--- config.mk ---
export PLATFORM = ihp-sg13g2
export DESIGN_NAME = moving_ave_frame_ctrl
export DESIGN_NICKNAME = d
export VERILOG_FILES = /design/src/rtl/moving_ave_pkg.sv /design/src/rtl/moving_ave_frame_ctrl.sv
export SDC_FILE = /design/constraint.sdc
export NUM_CORES = 1
export LEC_CHECK = 0
export BUFFER_PORTS_ARGS = -buffer_cell sg13g2_buf_4
export CORE_ASPECT_RATIO = 0.5
export CORE_UTILIZATION = 54
export CTS_CLUSTER_DIAMETER = 60
export CTS_CLUSTER_SIZE = 6
export DETAILED_ROUTE_END_ITERATION = 8
export PLACE_DENSITY = 0.95
export SLEW_MARGIN = 30
export SYNTH_ARGS = -nofsm -noshare
export SYNTH_HDL_FRONTEND = slang
export SYNTH_SLANG_ARGS = --single-unit
--- constraint.sdc ---
create_clock -name CLK -period 3.72 [get_ports CLK]
set_input_delay 0.186 -clock CLK [delete_from_list [all_inputs] [get_ports CLK]]
set_output_delay 0.186 -clock CLK [all_outputs]
set_load 0.005 [all_outputs]
--- src/rtl/moving_ave_pkg.sv ---
// Shared types for the MOVING_AVE frame sequencer.
// Frame FSM state encoding and default widths.
package moving_ave_pkg;

    localparam int DATA_W_DEF = 16;
    localparam int FRAMES_W   = 16;

    typedef enum logic [1:0] {
        FLUSH,
        WAIT_RDY,
        RUN,
        DRAIN
    } state_t;

endpackage

--- src/rtl/moving_ave_frame_ctrl.sv ---
// Frame sequencer in front of the MOVING_AVE datapath.
// Optional drain timeout: define MAVE_CTRL_TIMEOUT_EN.
module moving_ave_frame_ctrl
    import moving_ave_pkg::*;
#(
    parameter int DATA_W    = DATA_W_DEF,
    parameter int FRAME_LEN = 256,
    parameter int WARMUP    = 128,
    parameter int FLUSH_CYC = 2,
    parameter int DRAIN_TMO = 1024
) (
    input  logic                CLK,
    input  logic                RESET_n,
    input  logic                ENABLE,
    output logic                ASI_READY,
    input  logic                ASI_VALID,
    input  logic [DATA_W-1:0]   ASI_DATA,
    output logic                AVE_RESET_n,
    input  logic                AVE_READY,
    output logic                AVE_VALID,
    output logic [DATA_W-1:0]   AVE_DATA,
    input  logic                AVE_OUT_VALID,
    input  logic [DATA_W-1:0]   AVE_OUT_DATA,
    input  logic                AVE_OUT_ERROR,
    output logic                ASO_VALID,
    output logic [DATA_W-1:0]   ASO_DATA,
    output logic                ASO_ERROR,
    output logic                ASO_SOP,
    output logic                ASO_EOP,
    output logic                STS_BUSY,
    output logic                STS_ERROR,
    output logic [FRAMES_W-1:0] STS_FRAMES
);

    localparam int CNT_W = $clog2(FRAME_LEN + 1);
    localparam int FL_W  = $clog2(FLUSH_CYC + 1);

    localparam logic [CNT_W-1:0] LAST_IDX = CNT_W'(FRAME_LEN - 1);
    localparam logic [CNT_W-1:0] FULL_IDX = CNT_W'(FRAME_LEN);
    localparam logic [CNT_W-1:0] WARM_IDX = CNT_W'(WARMUP);
    localparam logic [FL_W-1:0]  FL_LAST  = FL_W'(FLUSH_CYC - 1);

    state_t           state;
    state_t           state_nxt;
    logic [FL_W-1:0]  flush_cnt;
    logic [CNT_W-1:0] in_cnt;
    logic [CNT_W-1:0] out_cnt;
    logic             out_act;
    logic             fwd;
    logic             done;
    logic             frame_done;
    logic             tmo_hit;
    logic             tmo_err;
    logic             stray;

    assign AVE_RESET_n = (state != FLUSH);
    assign AVE_DATA    = ASI_DATA;

    assign out_act = AVE_OUT_VALID && ((state == RUN) || (state == DRAIN));
    assign fwd     = out_act && (out_cnt >= WARM_IDX) && (out_cnt <= LAST_IDX);
    assign done    = (out_cnt == FULL_IDX)
                  || (AVE_OUT_VALID && (out_cnt == LAST_IDX));
    assign stray   = AVE_OUT_VALID && ((state == FLUSH) || (state == WAIT_RDY));

`ifdef MAVE_CTRL_TIMEOUT_EN
    localparam int TMO_W = $clog2(DRAIN_TMO + 1);
    localparam logic [TMO_W-1:0] TMO_LAST = TMO_W'(DRAIN_TMO - 1);
    localparam logic [TMO_W-1:0] TMO_FULL = TMO_W'(DRAIN_TMO);

    logic [TMO_W-1:0] tmo_cnt;

    // Cycles spent in DRAIN; cleared whenever the FSM is elsewhere
    always_ff @(posedge CLK or negedge RESET_n) begin
        if (!RESET_n) begin
            tmo_cnt <= '0;
        end else if (state != DRAIN) begin
            tmo_cnt <= '0;
        end else if (tmo_cnt != TMO_FULL) begin
            tmo_cnt <= tmo_cnt + 1'b1;
        end
    end

    assign tmo_hit = (state == DRAIN) && (tmo_cnt == TMO_LAST);
`else
    // Timeout disabled: DRAIN waits for the last word indefinitely
    assign tmo_hit = (DRAIN_TMO < 0);
`endif

    // Next-state and handshake gating
    always_comb begin
        state_nxt  = state;
        ASI_READY  = 1'b0;
        AVE_VALID  = 1'b0;
        frame_done = 1'b0;
        tmo_err    = 1'b0;
        unique case (state)
            FLUSH: begin
                if (flush_cnt == FL_LAST) state_nxt = WAIT_RDY;
            end
            WAIT_RDY: begin
                if (AVE_READY && ENABLE) state_nxt = RUN;
            end
            RUN: begin
                ASI_READY = AVE_READY;
                AVE_VALID = ASI_VALID && AVE_READY;
                if (AVE_VALID && (in_cnt == LAST_IDX)) state_nxt = DRAIN;
            end
            DRAIN: begin
                if (done) begin
                    state_nxt  = FLUSH;
                    frame_done = 1'b1;
                end else if (tmo_hit) begin
                    state_nxt = FLUSH;
                    tmo_err   = 1'b1;
                end
            end
            default: state_nxt = FLUSH;
        endcase
    end

    // State register and flush hold timer
    always_ff @(posedge CLK or negedge RESET_n) begin
        if (!RESET_n) begin
            state     <= FLUSH;
            flush_cnt <= '0;
        end else begin
            state <= state_nxt;
            if ((state == FLUSH) && (state_nxt == FLUSH)) begin
                flush_cnt <= flush_cnt + 1'b1;
            end else begin
                flush_cnt <= '0;
            end
        end
    end

    // Input beat and averager output word counters
    always_ff @(posedge CLK or negedge RESET_n) begin
        if (!RESET_n) begin
            in_cnt  <= '0;
            out_cnt <= '0;
        end else if (state == FLUSH) begin
            in_cnt  <= '0;
            out_cnt <= '0;
        end else begin
            if (AVE_VALID) in_cnt <= in_cnt + 1'b1;
            if (out_act && (out_cnt != FULL_IDX)) begin
                out_cnt <= out_cnt + 1'b1;
            end
        end
    end

    // Registered downstream word with framing; zeroed when idle
    always_ff @(posedge CLK or negedge RESET_n) begin
        if (!RESET_n) begin
            ASO_VALID <= 1'b0;
            ASO_DATA  <= '0;
            ASO_ERROR <= 1'b0;
            ASO_SOP   <= 1'b0;
            ASO_EOP   <= 1'b0;
        end else begin
            ASO_VALID <= fwd;
            ASO_DATA  <= fwd ? AVE_OUT_DATA : '0;
            ASO_ERROR <= fwd && AVE_OUT_ERROR;
            ASO_SOP   <= fwd && (out_cnt == WARM_IDX);
            ASO_EOP   <= fwd && (out_cnt == LAST_IDX);
        end
    end

    // Status: busy, sticky error, completed frame count
    always_ff @(posedge CLK or negedge RESET_n) begin
        if (!RESET_n) begin
            STS_BUSY   <= 1'b0;
            STS_ERROR  <= 1'b0;
            STS_FRAMES <= '0;
        end else begin
            STS_BUSY <= (state_nxt != WAIT_RDY);
            if ((AVE_OUT_VALID && AVE_OUT_ERROR) || stray || tmo_err) begin
                STS_ERROR <= 1'b1;
            end
            if (frame_done) STS_FRAMES <= STS_FRAMES + 1'b1;
        end
    end

endmodule

==> results of run 1 <==
==> state kept, by name (all words and copies together), names as in the netlist <==
signal and count:
ASO_SOP 1, flush_cnt 2, STS_ERROR 1, ASO_EOP 1
ASO_ERROR 1, STS_FRAMES 16, in_cnt 9, STS_BUSY 1
state 2, out_cnt 9, ASO_DATA 16, ASO_VALID 1
==> cell families (layout without fill, tap and decap cells) <==
logic type,count (synthesis),in the layout
xor gates and xnor gates,32,32
DFF,60,60
buffers and inverters,31,119
AOI/OAI and AO/OA,8,8
and+or+nand+nor,102,102
==> critical path, delay by kind of cell, from the launching register on <==
family | cells | cell delay [ns]
xor+xnor | 1 | 0.15
flops | 1 | 0.22
simple gates | 3 | 0.81
compound gates | 1 | 0.26
==> power groups by stage <==
stage	logic, W	clock network [W]	registers (W)
after floorplan	0.0000608	0	0.000980
after global placement	0.0000862	0	0.000986
after detailed placement	0.0000963	0	0.000990
after CTS	0.000104	0.000514	0.000985
after global routing	0.000124	0.000551	0.000992
final	0.000111	0.000517	0.000987
==> worst paths after layout <==
| kind | start | endpoint | slack [ns] | cells after the start |
|---|---|---|---|---|
| setup / recovery | out_cnt[4] | STS_FRAMES[11] | 2.15 | 5 |
| hold / removal | AVE_OUT_DATA[9] | ASO_DATA[9] | 0.02 | 2 |
| setup reg to reg | out_cnt[4] | STS_FRAMES[11] | 2.15 | 5 |
| hold reg to reg | STS_FRAMES[15] | STS_FRAMES[15] | 0.28 | 1 |
| max in group asynchronous | RESET_n | STS_FRAMES[8] | 2.65 | 5 |
| min in group asynchronous | RESET_n | in_cnt[5] | 0.07 | 1 |
==> metal layers <==
metal / track usage, % / wire, um / vias up
Metal5: 0 / 0 / -
Metal4: 1.72 / 906 / 0
Metal3: 10.7 / 3740 / 129
Metal2: 25.8 / 5870 / 997
Metal1: - / - / 981
==> layout make-up <==
cell class	instances	area (um2)
Timing Repair Buffer	85	1160
Clock buffer	17	392
Sequential cell	60	2940
Multi-Input combinational cell	142	1480
Inverter	13	70.8
Fill cell	255	1830
Clock inverter	4	21.8
==> synthesized netlist by cell type (all sizes together) (2+ instances only) <==
| master | instances | area [um2] |
|---|---|---|
| xor2 | 16 | 232 |
| o21ai | 3 | 27.2 |
| nand4 | 4 | 43.5 |
| or3 | 2 | 25.4 |
| nor2 | 25 | 181 |
| and3 | 3 | 38.1 |
| inv | 13 | 70.8 |
| buf | 18 | 131 |
| nand3 | 12 | 109 |
| dfrbpq | 60 | 2940 |
| nand2b | 3 | 27.2 |
| xnor2 | 16 | 232 |
| and4 | 3 | 43.5 |
| and2 | 19 | 172 |
| nand2 | 14 | 102 |
| nor4 | 7 | 98.0 |
| a21oi | 3 | 27.2 |
| nor3 | 8 | 72.6 |
==> through the flow <==
step	cell area (um2)	setup WS, ns	std cells	hold slack, ns	utilization (%)
after detailed placement	5490	2.31	290	0.271	69.6
after floorplan	4620	2.53	233	0.241	-
after global placement	5490	2.42	290	0.250	69.6
after CTS	5970	2.21	315	0.00137	75.6
after global routing	6070	2.06	321	-0.00305	76.9
final	6070	2.15	321	0.0199	76.9
==> placed cells by master, fill, tap and decap left out, types with 10 or more instances in the layout <==
| cell type | synthesis | final |
|---|---|---|
| xnor2_1 | 16 | 16 |
| and2_1 | 19 | 19 |
| dlygate4sd3_1 | 0 | 10 |
| buf_1 | 18 | 12 |
| buf_4 | 0 | 64 |
| dfrbpq_1 | 60 | 60 |
| inv_1 | 13 | 17 |
| nand2_1 | 14 | 14 |
| buf_8 | 0 | 16 |
| nor2_1 | 25 | 25 |
| xor2_1 | 16 | 16 |
| nand3_1 | 12 | 12 |
==> reports/qor.csv, run 1 <==
metric;value;unit
status;complete, but fails checks;
violated checks;fanout limit;
post-CTS setup buffers;0;
routed len/inst;32.8;um
final max-slew violation count;0;
buffer depth of the longest clock path;2;
Arr. time, crit path;1.76;ns
Gate power share;6.9;%
Flop pwr share;61.1;%
syn nets;272;
slowest cell on the critical path;nor4_1;
Total GRT Usage;8.85;%
Distinct cells, synth;23;
crit path cell chain;nor4_1 -> and4_1 -> o21ai_1 -> nor3_1 -> xor2_1;
CP Launch Type;flip-flop;
XOR/XNOR Fraction of Synth Area;10.0;%
Final nets;358;
initial antenna violation count;0;
setup_tns;0;ns
synthesized cell area;4620;um2
simple-gate share of the synthesized area;20.3;%
critical path endpoint category;flip-flop;
first-pass GRT wire length;15900;um
row count;16;
maximum vdd drop;2480;uV
First-pass DRT Iterations;4;
Worst Max-Slew Pin Slew;0.445;ns
P_leak;176;nW
vias in the first global route;2100;
sw frac;18.0;%
share of cells above drive strength 1;25.5;%
worst skew pair latency;0.33;ns
core box area;7900;um2
die width;166;um
overflow left after global routing;0;
synthesized netlist cell count;233;
Placer Congestion;0.483;
Max Fclk;635;MHz
max incr delay on CP;0.31;ns
tap cells;0;
Max FO, Critical Path;7;
DIE AREA;16700;um2
net switching power;0.000291;W
worst path required time;3.91;ns
root buffer selected by CTS;buf_4;
largest net degree at the start of global routing;17;
Ys Warns;1;
# diodes;0;
Crit Path Class;reg -> reg;
Initial DRC Count;240;
max_cap viols;0;
Buffers on Ports;63;
Final period util;42.3;%
Num CTS Buffers;17;
Routed Antenna Nets;0;
detailed-route vias per instance;6.56;
H-tree lvl count;4;
DR DRC count;0;
max-fanout violation count;1;
initial core utilization;58.5;%
TritonCTS clock tree;done;
io pins;96;
area grow syn2layout;31.3;%
largest family of logic cells by synthesized area;simple AND/OR/NAND/NOR gates;
Pwr Total;0.00162;W
Clk pwr share;32.0;%
Compound-Gate Fraction of Synth Area;1.69;%
sequential-to-total area share from yosys stat;63.6;%
Die H;100;um
PostCTS Resize Cnt;0;
Yosys reg bits;60;
hold_buf cts;4;
internal power;0.00132;W
RSZ-0062 raised after global routing;no;
Sink Count;60;
endpoints failing hold;0;
Tmin final;1.57;ns
Hold Path Class;in -> reg;
Cell Pwr Density;266;nW/um2
DP HPWL;6530;um
Setup Skew;0.00784;ns
Clock transition at path regs;0.03;ns
relative slew slack;82.3;%
setup violators final;0;
WL final;10500;um
post-synthesis mux area share;0;%
via count;2107;
Primary FF master, synth;dfrbpq_1;
Syn Area/Cell;19.8;um2
Power figures use the tool's default switching activity.
==> run 2, diff against run 1 <==
CORE_UTILIZATION = 45   (was 54)
PLACE_DENSITY = 0.86   (was 0.95)
clock period = 1.4 ns   (was 3.72 ns; I/O delays follow)
==> run 2 against run 1 <==
  * The run ends with fanout limit, setup timing unresolved
  * Power grew to 3.3 times the previous value
  * Sequential share of layout area is 4.7 points lower
  * Hold slack better by 0.027 ns
  * Sequential power grew to 2.7 times the previous value
  * Wire length is 0.45% lower
  * Non-clock buffer count is 21 higher
  * Clock power grew to 4.6 times the previous value
  * Largest cell class unchanged
  * Core utilization is 7.8 points lower
==> reports/qor.csv, run 2 (same netlist as run 1, synthesis figures left out) <==
metric;value;unit;change
Setup Skew;0.00654;ns;-0.00131 ns
Layout Cells excl Fill;342;;+6.5%
max_cap viols;0;;unchanged
Inst Count DP;297;;+2.4%
P_leak;264;nW;+50%
Layout fillers;378;;+48%
Initial DRC Count;163;;-32%
Final period util;100;%;+58 points
detailed-route vias per instance;6.22;;-5.2%
vias in the first global route;2166;;+3.1%
violated checks;fanout limit, setup timing;;
Final nets;379;;+5.9%
final max-slew violation count;0;;unchanged
row count;18;;+2
most frequent cells in the layout;buf_4, dfrbpq_1, nor2_1;;
share of cells above drive strength 1;25.4;%;-0.11 points
Max FO, Critical Path;6;;-1
biggest regs;ASO_DATA (16), STS_FRAMES (16);;
maximum vdd drop;12100;uV;+390%
CP Launch Type;flip-flop;;
Tmin final;1.40;ns;-0.173 ns
routed len/inst;30.6;um;-6.6%
tap cells;0;;unchanged
relative slew slack;87.4;%;+5.2 points
commonest non-fill, non-tap cell in the layout;buf_4;;
DIE AREA;19000;um2;+14%
TritonCTS clock tree;done;;
# diodes;0;;unchanged
Total GRT Usage;7.60;%;-1.3 points
H-tree lvl count;4;;unchanged
Cell Pwr Density;788;nW/um2;+200%
largest net degree at the start of global routing;17;;unchanged
fin worst setup slack;-0.000351;ns;-2.15 ns
die width;178;um;+7.5%
Worst Max-Slew Pin Slew;0.315;ns;-0.130 ns
First-pass DRT Iterations;4;;unchanged
status;complete, but fails checks;;
via count;2127;;+0.95%
Routed Antenna Nets;0;;unchanged
Max Fclk;714;MHz;+12%
worst skew pair latency;0.29;ns;-0.04 ns
Finished Core Util;69.1;%;-7.8 points
setup_tns;-0.000351;ns;-0.000351 ns
Placer Congestion;0.452;;-6.5%
area grow syn2layout;45.4;%;
initial core utilization;47.5;%;-11 points
core box area;9730;um2;+23%
worst path required time;1.56;ns;-2.35 ns
Arr. time, crit path;1.56;ns;-0.20 ns
critical path endpoint category;flip-flop;;
endpoints failing hold;0;;unchanged
DR DRC count;0;;unchanged
initial antenna violation count;0;;unchanged
first-pass GRT wire length;15700;um;-1.2%
setup violators final;1;;+1
Clock transition at path regs;0.03;ns;about the same
io pins;96;;unchanged
overflow left after global routing;0;;unchanged
root buffer selected by CTS;buf_8;;
DP HPWL;6370;um;-2.3%
Crit Path Class;reg -> reg;;
Num CTS Buffers;17;;unchanged
Die H;107;um;+6.2%
WL final;10500;um;-0.45%
Buffers on Ports;63;;unchanged
RSZ-0062 raised after global routing;yes;;
Hold Path Class;in -> reg;;
Sink Count;60;;unchanged
buffer depth of the longest clock path;2;;unchanged
max-fanout violation count;1;;unchanged
run 2: cell types whose count changed in the layout (fill, tap and decap cells not counted):
cell           before  now
nor4_1              5    3
nor4_2              2    4
dlygate4sd3_1      10   21
buf_8              16    1
buf_16              0   16
buf_4              64   66
buf_1              12   19
run 2: critical path, cell delays in order (launching register included):
cell      delay [ns]
dfrbpq_1        0.22
nor3_1          0.25
and4_1          0.27
nor2_1          0.14
nor4_1          0.23
xor2_1          0.15
run 2: final timing paths:
check	endpoint	slack, ns	start	cells after the start
worst max-delay path	STS_FRAMES[14]	-0.0004	out_cnt[0]	5
worst min-delay path	STS_BUSY	0.05	AVE_READY	3
worst max register to register	STS_FRAMES[14]	-0.0004	out_cnt[0]	5
worst min register to register	flush_cnt[0]	0.27	flush_cnt[0]	1
max in group asynchronous	ASO_DATA[5]	0.47	RESET_n	4
min in group asynchronous	state[0]	0.36	RESET_n	2
run 2: metrics by stage:
| step | worst slack [ns] | power [W] | hold WS [ns] | area (um2) |
|---|---|---|---|---|
| after floorplan | 0.210 | 0.00277 | 0.157 | 4620 |
| after global placement | 0.152 | 0.00286 | 0.140 | 5540 |
| after detailed placement | 0.0465 | 0.00288 | 0.140 | 5540 |
| after CTS | 0.0368 | 0.00526 | 0.0450 | 6670 |
| after global routing | -0.0754 | 0.00545 | 0.0553 | 6720 |
| final | -0.000351 | 0.00530 | 0.0470 | 6720 |
run 2: power by group:
group	switching, W	total (W)	internal, W
clock network	0.000645	0.00236	0.00171
logic	0.000142	0.000312	0.000171
registers	0.000115	0.00262	0.00251
run 2: layer usage:
metal	vias to the layer above	track usage, %	routed length [um]
Metal5	-	0	27
Metal4	2	0.768	748
Metal3	104	9.88	3820
Metal2	1000	21.4	5870
Metal1	1021	-	-
run 2: area by class of cell:
class,instances,area [um2],share of cell area [%]
flip-flops and latches,60,2940,43.7
multi-input cells,142,1500,22.4
repair buffers,106,1440,21.4
clock buffers,17,749,11.1
inverters,13,70.8,1.05
clock inverters,4,21.8,0.324
run 2: what timing repair did:
| action | 4_1_cts | 5_1_grt |
|---|---|---|
| setup buffers | 1 | 2 |
| endpoints found under the setup margin | 3 | 15 |
| hold endpoints to repair | 21 | 0 |
| pin swaps | 1 | 2 |
| hold buffers | 21 | 0 |
| gates resized for setup | 0 | 2 |
==> run 3, diff against run 2 <==
REMOVE_ABC_BUFFERS = 1   (was not set)
==> run 3 against run 2 <==
  * The flow finishes with violations (fanout limit)
  * Sequential power hardly changed
  * Die area stayed put
  * Power is 0.22% higher
  * Combinational power is 2% higher
  * Wire length is 4.0% higher
  * Fmax is 1.2% higher
  * Global-route usage is 0.25 points higher
  * Core utilization is 0.13 points lower
  * Via count is 0.42% higher
  * Critical path type unchanged
  * Largest cell class unchanged
  * Highest routed layer is now Metal4
==> reports/qor.csv, run 3 (same netlist as run 1, synthesis figures left out) <==
metric;value;unit;change
status;complete, but fails checks;;
violated checks;fanout limit;;
Sink Count;60;;unchanged
TritonCTS clock tree;done;;
max-fanout violation count;1;;unchanged
most frequent cells in the layout;buf_4, dfrbpq_1, nor2_1;;
routed len/inst;32.1;um;+4.9%
Inst Count DP;296;;-0.34%
CP Launch Type;flip-flop;;
Worst Max-Slew Pin Slew;0.294;ns;-0.0208 ns
Metal3 routed WL;4120;um;+7.7%
Total GRT Usage;7.85;%;+0.25 points
Layout fillers;378;;unchanged
Hold Path Class;in -> reg;;
hold_ws;0.0434;ns;-0.00355 ns
detailed-route vias per instance;6.30;;+1.3%
commonest non-fill, non-tap cell in the layout;buf_4;;
Max Fclk;723;MHz;+1.2%
Buffers on Ports;63;;unchanged
first-pass GRT wire length;16000;um;+2.0%
tap cells;0;;unchanged
Initial DRC Count;193;;+18%
initial antenna violation count;0;;unchanged
H-tree lvl count;4;;unchanged
Setup Skew;0.00500;ns;-0.00154 ns
# diodes;0;;unchanged
crit path cell chain;nor3_1 -> and4_2 -> o21ai_1 -> buf_1 -> nor3_1 -> xor2_1;;
Routed Antenna Nets;0;;unchanged
Post-Layout Inst Area;6710;um2;-0.19%
Arr. time, crit path;1.54;ns;-0.02 ns
Clk pwr share;44.6;%;about the same
internal power;0.00439;W;about the same
worst path required time;1.56;ns;about the same
row count;18;;unchanged
maximum vdd drop;10300;uV;-15%
setup violators final;0;;-1
DP HPWL;6530;um;+2.5%
DIE AREA;19000;um2;unchanged
io pins;96;;unchanged
Crit Path Class;reg -> reg;;
area grow syn2layout;45.2;%;
WL final;10900;um;+4.0%
dpl cell area;5540;um2;about the same
sw frac;17.2;%;+0.20 points
vias in the first global route;2210;;+2.0%
Clock transition at path regs;0.03;ns;about the same
Metal2 layer wirelength in the final routing;6170;um;+5.1%
Cell Pwr Density;791;nW/um2;+0.41%
most frequent CP cell;nor3_1;;
buffer depth of the longest clock path;2;;unchanged
slowest cell on the critical path;and4_2;;
net switching power;0.000915;W;+1.4%
Layout Cells excl Fill;339;;-0.88%
delay-heaviest family, CP;simple AND/OR/NAND/NOR gates;;
final max-slew violation count;0;;unchanged
First-pass DRT Iterations;4;;unchanged
Placer Congestion;0.452;;about the same
Final nets;376;;-0.79%
Buf/Inv on CP;1;;+1
core box area;9730;um2;unchanged
RSZ-0062 raised after global routing;yes;;
max incr delay on CP;0.27;ns;about the same
Flop pwr share;49.4;%;-0.2 points
area of the multi-input gates;1530;um2;+1.8%
DR DRC count;0;;unchanged
Tmin final;1.38;ns;-0.0163 ns
Gate power share;6.0;%;about the same
root buffer selected by CTS;buf_8;;
endpoints failing hold;0;;unchanged
die width;178;um;unchanged
overflow left after global routing;0;;unchanged
storage element area;2940;um2;unchanged
via count;2136;;+0.42%
initial core utilization;47.5;%;unchanged
share of cells above drive strength 1;26.5;%;+1.1 points
P_leak;264;nW;about the same
worst skew pair latency;0.29;ns;about the same
Num CTS Buffers;17;;unchanged
Metal4 Routed Length;600;um;-20%
Max FO, Critical Path;7;;+1
relative slew slack;88.3;%;+0.83 points
critical path endpoint category;flip-flop;;
biggest regs;ASO_DATA (16), STS_FRAMES (16);;
Final period util;98.9;%;-1.2 points
max_cap viols;0;;unchanged
Die H;107;um;unchanged
largest net degree at the start of global routing;17;;unchanged
==> run 3: power groups by stage <==
stage	Sequential, W	Combinational, W	Clock (W)
2_1_floorplan	0.00260	0.000151	0
3_3_place_gp	0.00262	0.000234	0
3_5_place_dp	0.00263	0.000249	0
4_1_cts	0.00261	0.000291	0.00236
5_1_grt	0.00264	0.000349	0.00247
6_report	0.00262	0.000317	0.00237
==> run 3: cell type report <==
cell class,instances,area share (%)
clock buffers,17,11.2
inverters,13,1.05
repair buffers,103,20.8
clock inverters,4,0.324
multi-input cells,142,22.8
flip-flops and latches,60,43.8
==> run 3: repair_timing <==
item | in CTS | in global routing
hold endpoints to repair | 23 | 0
setup buffers | 0 | 1
resized for setup | 0 | 6
endpoints found under the setup margin | 0 | 15
hold buffers | 21 | 0
==> run 3: layer usage <==
layer / GRT usage, % / vias up / share of wire (%)
Metal1: - / 1014 / -
Metal2: 21.6 / 1038 / 57
Metal3: 11.1 / 84 / 38
Metal4: 0 / 0 / 5.5
Metal5: 0 / - / 0
==> run 3: per-stage QoR <==
| stage | TNS, ns | utilization [%] | total power (W) | setup WS (ns) |
|---|---|---|---|---|
| floorplan | 0 | - | 0.00276 | 0.210 |
| global placement | 0 | 56.9 | 0.00285 | 0.179 |
| detailed placement | 0 | 56.9 | 0.00288 | 0.120 |
| CTS | 0 | 68.4 | 0.00526 | 0.0977 |
| global route | -0.303 | 69.0 | 0.00546 | -0.103 |
| finish | 0 | 69.0 | 0.00531 | 0.0160 |
==> run 3: path summary, 6_finish.rpt <==
check / slack, ns / end / depth (start not counted) / start
max: 0.02 / STS_FRAMES[11] / 6 / out_cnt[0]
min: 0.04 / STS_BUSY / 3 / AVE_READY
max reg2reg: 0.02 / STS_FRAMES[11] / 6 / out_cnt[0]
min reg2reg: 0.26 / flush_cnt[0] / 1 / flush_cnt[0]
max in group asynchronous: 0.53 / STS_FRAMES[14] / 4 / RESET_n
min in group asynchronous: 0.36 / flush_cnt[0] / 2 / RESET_n
==> run 3: tightest hold or removal path, stage by stage <==
cell and delay, ns:
buf_4 0.06, a21oi_1 0.07, o21ai_1 0.08
